File: src/rtl/reload_dc_pkg.sv
// Shared types and default sizes for the reload down-counter.
// The wrap counter is built only when RELOAD_DC_WRAPCNT_EN is defined.
package reload_dc_pkg;

  localparam int DEF_WIDTH = 4;
  localparam int DEF_WRAPW = 8;

  typedef enum logic [1:0] {
    IDLE,
    RUN,
    DONE
  } state_e;

endpackage

File: src/rtl/sat_counter.sv
// Saturating up-counter with clear; clear wins over inc.
// Used for the reload wrap count when RELOAD_DC_WRAPCNT_EN is defined.
module sat_counter #(
  parameter int WRAPW = 8
) (
  input  logic             clk,
  input  logic             rst,
  input  logic             clear,
  input  logic             inc,
  output logic [WRAPW-1:0] count
);

  logic [WRAPW-1:0] count_q;
  logic [WRAPW-1:0] count_d;

  always_comb begin
    count_d = count_q;
    if (clear) begin
      count_d = '0;
    end else if (inc && (count_q != '1)) begin
      count_d = count_q + WRAPW'(1);
    end
  end

  always_ff @(posedge clk) begin
    if (rst) begin
      count_q <= '0;
    end else begin
      count_q <= count_d;
    end
  end

  assign count = count_q;

endmodule

File: src/rtl/reload_down_counter.sv
// Presettable down-counter with one-shot / periodic reload and tc pulse.
// Define RELOAD_DC_WRAPCNT_EN to build the saturating wrap counter.
module reload_down_counter
  import reload_dc_pkg::*;
#(
  parameter int WIDTH = DEF_WIDTH,
  parameter int WRAPW = DEF_WRAPW
) (
  input  logic             clock,
  input  logic             reset,
  input  logic             load,
  input  logic [WIDTH-1:0] preset,
  input  logic             enable,
  input  logic             auto_reload,
  output logic [WIDTH-1:0] Q,
  output logic             tc,
  output logic             busy,
  output logic [WRAPW-1:0] wrap_count
);

  localparam logic [WIDTH-1:0] ONE = WIDTH'(1);

  state_e           state_q, state_d;
  logic [WIDTH-1:0] q_q, q_d;
  logic [WIDTH-1:0] reload_q, reload_d;
  logic             tc_q, tc_d;
  logic             busy_q, busy_d;

  always_comb begin
    state_d  = state_q;
    q_d      = q_q;
    reload_d = reload_q;
    tc_d     = 1'b0;
    if (load) begin
      reload_d = preset;
      q_d      = preset;
      state_d  = (preset != '0) ? RUN : IDLE;
    end else if ((state_q == RUN) && enable) begin
      unique case (1'b1)
        (q_q > ONE): q_d = q_q - ONE;
        (q_q == ONE): begin
          q_d  = '0;
          tc_d = 1'b1;
        end
        default: begin
          // reload from the captured value, never live preset
          if (auto_reload) begin
            q_d = reload_q;
          end else begin
            state_d = DONE;
          end
        end
      endcase
    end
    busy_d = (state_d == RUN);
  end

  always_ff @(posedge clock) begin
    if (reset) begin
      state_q  <= IDLE;
      q_q      <= '0;
      reload_q <= '0;
      tc_q     <= 1'b0;
      busy_q   <= 1'b0;
    end else begin
      state_q  <= state_d;
      q_q      <= q_d;
      reload_q <= reload_d;
      tc_q     <= tc_d;
      busy_q   <= busy_d;
    end
  end

  assign Q    = q_q;
  assign tc   = tc_q;
  assign busy = busy_q;

`ifdef RELOAD_DC_WRAPCNT_EN
  logic wrap_inc;

  assign wrap_inc = !load && (state_q == RUN) && enable &&
                    (q_q == '0) && auto_reload;

  sat_counter #(
    .WRAPW(WRAPW)
  ) u_wrap (
    .clk  (clock),
    .rst  (reset),
    .clear(load),
    .inc  (wrap_inc),
    .count(wrap_count)
  );
`else
  assign wrap_count = '0;
`endif

endmodule
File: config.mk
export PLATFORM = asap7
export DESIGN_NAME = reload_down_counter
export DESIGN_NICKNAME = d
export VERILOG_FILES = /design/src/rtl/reload_dc_pkg.sv /design/src/rtl/sat_counter.sv /design/src/rtl/reload_down_counter.sv
export SDC_FILE = /design/constraint.sdc
export NUM_CORES = 1
export LEC_CHECK = 0
export BUFFER_PORTS_ARGS = -buffer_cell BUFx2_ASAP7_75t_R
export CORE_MARGIN = 3
export CORE_UTILIZATION = 55
export CORNER = TC
export CTS_CLUSTER_DIAMETER = 8
export DETAILED_ROUTE_END_ITERATION = 12
export PLACE_DENSITY_LB_ADDON = 0.15
export SETUP_SLACK_MARGIN = 30.0
export SYNTH_ARGS = -nofsm -noshare
export SYNTH_HDL_FRONTEND = slang
export SYNTH_SLANG_ARGS = --single-unit
File: constraint.sdc
# times in ps, capacitances in fF
create_clock -name clock -period 392 [get_ports clock]
set_input_delay 58.8 -clock clock [delete_from_list [all_inputs] [get_ports clock]]
set_output_delay 58.8 -clock clock [all_outputs]
set_load 2 [all_outputs]
==> impl_metrics.yaml, run 1 <==
run_status:
  status: "complete, no violations"
timing:
  min_period_ps: 229
  fin_tns_setup_ps: 0
  post-route-period-util: 0.584
  setup_violations: 0
  fmax_mhz: 4370
  drv_slew: 0
  rsz0062_at_grt: "false"
  worst_slack_ps: 163
  hold_viol: 0
  slew_headroom: 0.723
  tightest_slew_ps: 88.6
  clock-skew-final_ps: 2.70
clocking:
  cts_max_level: 1
  cts_tree: "done"
  cts-root-buf: "BUFx2"
  cts_setup_buffers: 0
  cts_buffers: 3
  clk_pin_slew_ps: 24
  clock-sinks: 12
  clk_latency_ps: 42
  cts_max_path_buffers: 2
  cts_resized: 0
  ctsHoldBuffers: 0
die:
  die_h_microns: 10.3
  die_x_microns: 10.3
  dieArea_sq_um: 105
  ios: 23
  rows: 14
  start_util: 0.628
  core_area_sq_um: 15.9
synthesis:
  syn-cell-area_sq_um: 10.0
  ys_seq_area_frac: 0.350
  yosysWarnings: 1
  synth-seq-cells: 12
  synthCells: 82
  async_reset_ff_frac: 0
  synth_flop_cell: "DFFHQNx1"
  avgSynthCellArea_sq_um: 0.122
  ys_types: 23
pwr:
  peakVddDrop_uv: 2080
  total_power_mw: 0.0842
  internal_power_mw: 0.0591
  switching_share: 0.298
  p_clk_frac: 0.298
  p_seq_frac: 0.487
  power.switching_mw: 0.0251
  leakagePower_nw: 8.26
  power_per_cell_area_nw_per_um2: 7310
  combPwrFrac: 0.216
drt:
  num_vias: 700
  wl_per_cell_microns: 1.78
  first_pass_iters: 2
  viasPerCell: 5.69
  drt-total-wl_microns: 219
  drt_iter0_markers: 6
  drc: 0
  drtAntennaViolNets: 0
layout:
  syn_to_final_growth_pct: 15.2
  final_common_cell: "BUFx2"
  final_nets: 105
  final_cells: 123
  mostFrequentLayoutCells: "17 x BUFx2, 15 x INVx1, 12 x DFFHQNx1"
  drive_gt1_frac: 0.368
  diodes: 0
  final_util: 0.723
global_routing:
  grt.overflow.total: 0
  grt_first_pass_wirelength_microns: 337
  grt_pass1_vias: 671
  track_usage: 0.0254
  grt_max_degree: 13
place:
  dp.cells: 119
  numPortBuffers: 14
  place_ws_ps: 138
  gp_congestion: 0.496
  hpwlAfterDp_microns: 180
critical_path:
  r2r-start: "state_q[0]$_SDFF_PP0_"
  path_delay_family: "flip-flops"
  reg2reg_depth: 4
  cp.arrival_ps: 170
  slowest_delay_ps: 81
  cpMaxStageDelayCell: "DFFHQNx1"
  path_cells: "INVx1 -> BUFx2"
  reg2reg_slack_ps: 168
  end_kind: "output pin"
  crit_buf_inv: 2
  critPathRequiredTime_ps: 333
  path_max_fanout: 8
  critPathKind: "reg -> out"
  crit_path_start_kind: "register"
  timing.rr.end: "Q[3]$_SDFFE_PP0P_"
min_path:
  min_path_cells: 3
  hp-class: "in -> reg"
  min_to: "Q[2]$_SDFFE_PP0P_"
  hp-start: "preset[2]"
flow_run:
  cap_violations: 0
==> worst max path at each step <==
stage | to | start | cells after the start | slack (ps)
5_1_grt | Q[0] | Q[0]$_SDFFE_PP0P_ | 2 | 153
3_3_place_gp | Q[1]$_SDFFE_PP0P_ | load | 5 | 139
2_1_floorplan | Q[0]$_SDFFE_PP0P_ | state_q[0]$_SDFF_PP0_ | 5 | 188
6_report | Q[0] | Q[0]$_SDFFE_PP0P_ | 2 | 163
3_5_place_dp | Q[1]$_SDFFE_PP0P_ | load | 5 | 138
4_1_cts | Q[0] | Q[0]$_SDFFE_PP0P_ | 2 | 162
==> tightest hold or removal path: cells and delay by family <==
| kind | cells | cell delay [ps] |
|---|---|---|
| buffers and inverters | 1 | 18 |
| AO/OA/AOI/OAI | 1 | 12 |
| AND/OR/NAND/NOR | 1 | 11 |
==> metal layers <==
layer	up-vias	GRT usage	wire, microns
M3	47	0.0383	85
M6	0	0	0
M7	-	0	0
M4	17	0.0277	42
M5	0	0.0168	17
M1	289	-	-
M2	347	0.0451	73
==> cell usage after synthesis, types with 2 or more instances <==
library cell | instances | area (sq um)
AND2x2 | 2 | 0.175
NOR2x1 | 2 | 0.175
INVx1 | 15 | 0.656
OA211x2 | 3 | 0.350
DFFHQNx1 | 12 | 3.50
AND5x1 | 3 | 0.350
NAND2x1 | 4 | 0.350
OAI21x1 | 2 | 0.233
AND4x2 | 3 | 0.350
AND3x1 | 4 | 0.350
OA21x2 | 7 | 0.714
AOI211x1 | 3 | 0.525
AO21x1 | 2 | 0.175
OA31x2 | 2 | 0.437
BUFx2 | 10 | 0.729
==> per-stage QoR <==
| step | instance area (sq um) | hold WS [ps] |
|---|---|---|
| floorplan | 10.3 | 68.8 |
| global placement | 11.2 | 71.5 |
| detailed placement | 11.2 | 72.8 |
| CTS | 11.5 | 42.0 |
| global route | 11.5 | 42.2 |
| finish | 11.5 | 43.0 |
==> state kept, by name (all words and copies together) (netlist names) <==
| signal | count |
|---|---|
| reload_q | 4 |
| tc | 1 |
| state_q | 2 |
| busy | 1 |
| Q | 4 |
==> power by group through the flow <==
stage / clock network (mW) / registers [mW] / logic [mW]
final: 0.0251 / 0.0410 / 0.0182
after global routing: 0.0263 / 0.0412 / 0.0194
after CTS: 0.0253 / 0.0410 / 0.0181
after detailed placement: 0 / 0.0424 / 0.0181
after global placement: 0 / 0.0423 / 0.0179
after floorplan: 0 / 0.0416 / 0.0168
==> cell families (layout without fill, tap and decap cells) <==
kind of cell,after synthesis,in the layout,synth area share
AND/OR/NAND/NOR,21,21,0.217
buffers and inverters,27,33,0.162
AO/OA/AOI/OAI,21,21,0.267
flip-flops,12,12,0.350
other,1,8,0.00437
==> cell type report <==
type	instances	area, sq um
Clock buffer	4	0.335
Fill cell	105	4.40
Inverter	15	0.656
Multi-Input combinational cell	42	4.84
Sequential cell	12	3.50
Tap cell	28	0.816
Tie cell	8	0.350
Timing Repair Buffer	14	1.02
Note: power is estimated with default switching activity, not from simulation.
==> run 2, diff against run 1 <==
ABC_AREA = 1   (was not set)
CORE_UTILIZATION = 53   (was 55)
clock period = 230 ps   (was 392 ps; I/O delays follow)
==> impl_metrics.yaml, run 2 <==
die:
  ios: 23
  dieArea_sq_um: 115
  core_area_sq_um: 20.3
  die_h_microns: 10.7
  die_x_microns: 10.7
  rows: 16
  start_util: 0.587
synthesis:
  async_reset_ff_frac: 0
  yosysTopAreaCellShare: 0.294
  ys_seq_area_frac: 0.294
  avgSynthCellArea_sq_um: 0.118
  synth_common_cells: "12 x AOI21x1, 12 x DFFHQNx1, 12 x INVx1, 12 x NAND2x1, 9 x NOR2x1"
  synth-seq-cells: 12
  synthCells: 101
  synth_flop_cell: "DFFHQNx1"
  syn-cell-area_sq_um: 11.9
  ys_types: 22
  yosysWarnings: 1
  synth_top_cell_by_area: "DFFHQNx1"
  synth_area_leaders: "DFFHQNx1 29%, AOI21x1 12%, NAND2x1 8.8%"
clocking:
  cts_buffers: 3
  ctsHoldBuffers: 0
  clock-sinks: 12
  cts-root-buf: "BUFx2"
  cts_tree: "done"
  clk_latency_ps: 41
  cts_max_path_buffers: 2
  cts_max_level: 1
  clk_pin_slew_ps: 23
run_status:
  status: "complete, no violations"
timing:
  post-route-period-util: 0.894
  clock-skew-final_ps: 3.16
  fin_tns_setup_ps: 0
  fmax_mhz: 4860
  rsz0062_at_grt: "true"
  hold_slack_ps: 3.53
  drv_slew: 0
  setup_violations: 0
  tightest_slew_ps: 69.8
  hold_viol: 0
  min_period_ps: 206
  slew_headroom: 0.782
critical_path:
  path_max_fanout: 5
  crit_buf_inv: 0
  cpMaxStageDelayCell: "DFFHQNx2"
  slowest_delay_ps: 78
  cp.arrival_ps: 236
  critPathRequiredTime_ps: 261
  end_kind: "register"
  path_delay_family: "flip-flops"
  path_cells: "NAND2x2 -> NOR3x2 -> OAI21x1 -> OAI21x1 -> NOR2x2"
  crit_top_cell: "OAI21x1"
  critPathKind: "reg -> reg"
  crit_path_start_kind: "register"
global_routing:
  grt_max_degree: 16
  grt_first_pass_wirelength_microns: 373
  track_usage: 0.0261
  grt.overflow.total: 0
  grt_pass1_vias: 748
layout:
  syn_to_final_growth_pct: 20.7
  drive_gt1_frac: 0.403
  fill_cells: 115
  mostFrequentLayoutCells: "17 x BUFx2, 12 x NAND2x1, 12 x AOI21x1"
  final_nets: 134
  diodes: 0
  final_common_cell: "BUFx2"
min_path:
  hp-class: "in -> reg"
pwr:
  leakagePower_nw: 11.6
  peakVddDrop_uv: 3700
  power_per_cell_area_nw_per_um2: 11600
place:
  hpwlAfterDp_microns: 208
  gp_congestion: 0.463
  numPortBuffers: 14
drt:
  num_vias: 808
  viasPerCell: 5.18
  first_pass_iters: 4
  drt_iter0_markers: 17
  drc: 0
  drt-total-wl_microns: 238
  drtAntennaViolNets: 0
  wl_per_cell_microns: 1.53
flow_run:
  cap_violations: 0
## run 2: changes by cell type after synthesis, moves of 4 or more
cell     previous run  this run
OAI21x1             2         6
AND2x2              2         6
NOR2x1              2         9
NAND2x1             4        12
AOI21x1             1        12
## run 2: metal layers
layer | global-route usage | vias up | routed length, microns
M7 | 0 | - | 0
M2 | 0.0527 | 405 | 88
M6 | 0 | 0 | 0
M1 | - | 343 | -
M3 | 0.0454 | 47 | 95
M4 | 0.0216 | 13 | 39
M5 | 0.00929 | 0 | 15
## run 2: power breakdown
part,leakage [nW],internal (mW),switching [mW]
Clock,0.341,0.0213,0.0210
Combinational,8.43,0.0229,0.0328
Sequential,2.80,0.0660,0.00329
## run 2: stage by stage
step | std cells | instance area (sq um) | power (mW) | setup WS, ps | util
finish | 156 | 14.4 | 0.167 | 24.3 | 0.708
global placement | 145 | 13.3 | 0.122 | 17.1 | 0.657
global route | 156 | 14.4 | 0.173 | 16.5 | 0.708
floorplan | 108 | 12.2 | 0.117 | 31.8 | -
detailed placement | 145 | 13.3 | 0.122 | 15.9 | 0.657
CTS | 154 | 14.1 | 0.166 | 24.2 | 0.695
## run 2: cells by family (layout without fill, tap and decap cells)
logic type             Yosys count  count (layout)  synth area share
and+or+nand+nor                 38              38             0.329
buffers and inverters           26              42             0.147
AOI/OAI and AO/OA               24              24             0.226
DFF                             12              12             0.294
other                            1               8           0.00367
## run 2: what timing repair did
item | CTS | global route
setup buffers | 5 | 2
resized for setup | 1 | 3
endpoints found under the setup margin | 7 | 8
pin swaps | 4 | 1
## run 2: worst paths after layout
| kind | endpoint | start | slack (ps) | depth (start not counted) |
|---|---|---|---|---|
| setup / recovery | Q[2]$_SDFFE_PP0P_ | Q[2]$_SDFFE_PP0P_ | 24 | 5 |
| setup reg to reg | Q[2]$_SDFFE_PP0P_ | Q[2]$_SDFFE_PP0P_ | 24 | 5 |
| hold reg to reg | reload_q[3]$_SDFFE_PP0P_ | reload_q[3]$_SDFFE_PP0P_ | 69 | 2 |
| hold / removal | Q[3]$_SDFFE_PP0P_ | reset | 4 | 2 |
## run 2: area by class of cell
cell class / count / area [sq um] / share of cell area
inverters: 14 / 0.656 / 0.0456
multi-input cells: 62 / 6.62 / 0.460
clock buffers: 4 / 0.335 / 0.0233
tie cells: 8 / 0.350 / 0.0243
repair buffers: 24 / 1.95 / 0.136
flip-flops and latches: 12 / 3.53 / 0.245
well taps: 32 / 0.933 / 0.0649
==> run 3, diff against run 2 <==
CORE_UTILIZATION = 57   (was 53)
RECOVER_POWER = 25   (was not set)
SYNTH_HIERARCHICAL = 1   (was not set)
SYNTH_MINIMUM_KEEP_SIZE = 0   (was not set)
clock period = 250 ps   (was 230 ps; I/O delays follow)
==> impl_metrics.yaml, run 3 <==
run_status:
  status: "complete, no violations"
critical_path:
  reg2reg_depth: 5
  cp.arrival_ps: 176
  end_kind: "output pin"
  critPathKind: "reg -> out"
  critPathRequiredTime_ps: 213
  path_max_fanout: 4
  crit_start: "Q[0]$_SDFFE_PP0P_"
  r2r-start: "Q[2]$_SDFFE_PP0P_"
  timing.rr.end: "Q[2]$_SDFFE_PP0P_"
  crit_path_start_kind: "register"
  reg2reg_slack_ps: 42
drt:
  wl_per_cell_microns: 1.58
  wl_m3_microns: 99
  drc: 0
  drt-total-wl_microns: 232
  drtAntennaViolNets: 0
  viasPerCell: 5.07
  route.m4.wl_microns: 29
  drt_iter0_markers: 10
  first_pass_iters: 2
  m2_length_microns: 86
  num_vias: 745
timing:
  clock-skew-final_ps: 2.48
  worst_slack_ps: 36.5
  hold_slack_ps: 7.88
  fin_tns_setup_ps: 0
  drv_slew: 0
  min_period_ps: 214
  post-route-period-util: 0.854
  fmax_mhz: 4680
  setup_violations: 0
  hold_viol: 0
  rsz0062_at_grt: "false"
  tightest_slew_ps: 64.3
  slew_headroom: 0.799
synthesis:
  ys_types: 22
  yosysTopAreaCellShare: 0.294
  synth_top_cell_by_area: "DFFHQNx1"
  synthCells: 101
  synth_area_leaders: "DFFHQNx1 29%, AOI21x1 12%, NAND2x1 8.8%"
  yosysWarnings: 32
  avgSynthCellArea_sq_um: 0.118
  synth_common_cells: "12 x AOI21x1, 12 x DFFHQNx1, 12 x INVx1, 12 x NAND2x1, 9 x NOR2x1"
  async_reset_ff_frac: 0
  ys_seq_area_frac: 0.294
  syn-cell-area_sq_um: 11.9
  synth_flop_cell: "DFFHQNx1"
  synth-seq-cells: 12
global_routing:
  grt_max_degree: 15
  grt_first_pass_wirelength_microns: 375
  grt_pass1_vias: 762
  grt.overflow.total: 0
  track_usage: 0.0268
die:
  core_area_sq_um: 19.6
  ios: 23
  dieArea_sq_um: 112
  rows: 16
  die_h_microns: 10.6
  start_util: 0.608
  die_x_microns: 10.6
min_path:
  min_to: "Q[1]$_SDFFE_PP0P_"
  hp-class: "in -> reg"
  hp-start: "reset"
  min_path_cells: 2
layout:
  final_nets: 126
  diodes: 0
  mostFrequentLayoutCells: "17 x BUFx2, 12 x INVx1, 12 x NAND2x1, 12 x AOI21x1"
  drive_gt1_frac: 0.357
  syn_to_final_growth_pct: 13.3
  final_cells: 147
  final_common_cell: "BUFx2"
clocking:
  cts_max_path_buffers: 2
  cts_max_level: 1
  ctsHoldBuffers: 0
  clk_latency_ps: 40
  clk_pin_slew_ps: 22
  cts_tree: "done"
  cts-root-buf: "BUFx2"
  clock-sinks: 12
  cts_buffers: 3
pwr:
  leakagePower_nw: 10.0
  power_per_cell_area_nw_per_um2: 10400
  peakVddDrop_uv: 3030
  total_power_mw: 0.140
place:
  numPortBuffers: 14
  dp.cells: 144
  place_ws_ps: 32.1
  gp_congestion: 0.481
  hpwlAfterDp_microns: 217
flow_run:
  cap_violations: 0
run 3: metal layers:
layer  track usage  share of wire
M7               0              0
M3          0.0479           0.43
M6               0              0
M2          0.0531           0.37
M4          0.0191           0.13
M5          0.0116          0.069
run 3: worst max-delay path: stages, from the launching register on:
cell and delay, ps:
DFFHQNx2 76, BUFx3 31, INVx1 9, BUFx2 20
run 3: report_power, final:
part	leakage (nW)	switching [mW]	internal [mW]	total, mW
Combinational	6.98	0.0274	0.0168	0.0442
Sequential	2.85	0.00463	0.0610	0.0656
Clock	0.205	0.0175	0.0124	0.0299
run 3: stage by stage:
step / instance area (sq um) / util
5_1_grt: 13.5 / 0.689
3_5_place_dp: 13.2 / 0.676
4_1_cts: 13.5 / 0.687
2_1_floorplan: 12.2 / -
3_3_place_gp: 13.2 / 0.676
6_report: 13.5 / 0.689
run 3: kinds of logic after synthesis:
logic type | count (synthesis) | synth area share
other cells | 1 | 0.00367
buf+inv | 26 | 0.147
simple gates | 38 | 0.329
compound gates | 24 | 0.226
flops | 12 | 0.294
run 3: how the worst max path moves through the flow:
stage	end	slack, ps	cells after the start
after floorplan	Q[2]$_SDFFE_PP0P_	52	5
after global placement	Q[2]$_SDFFE_PP0P_	36	5
after CTS	Q[1]	33	2
after global routing	Q[0]	30	3
after detailed placement	Q[2]$_SDFFE_PP0P_	32	5
final	Q[0]	36	3
run 3: timing repair:
item | in CTS | in global routing
endpoints found under the setup margin | 0 | 6
setup buffers | 0 | 0
resized for setup | 0 | 3
hold endpoints to repair | 0 | 0
run 3: area by class of cell:
cell class	instances	area, sq um
inverter	14	0.642
tap	32	0.933
tie	8	0.350
fill	119	6.09
sequential	12	3.54
timing repair buffer	16	1.20
clock buffer	3	0.219
multi-input combinational	62	6.62
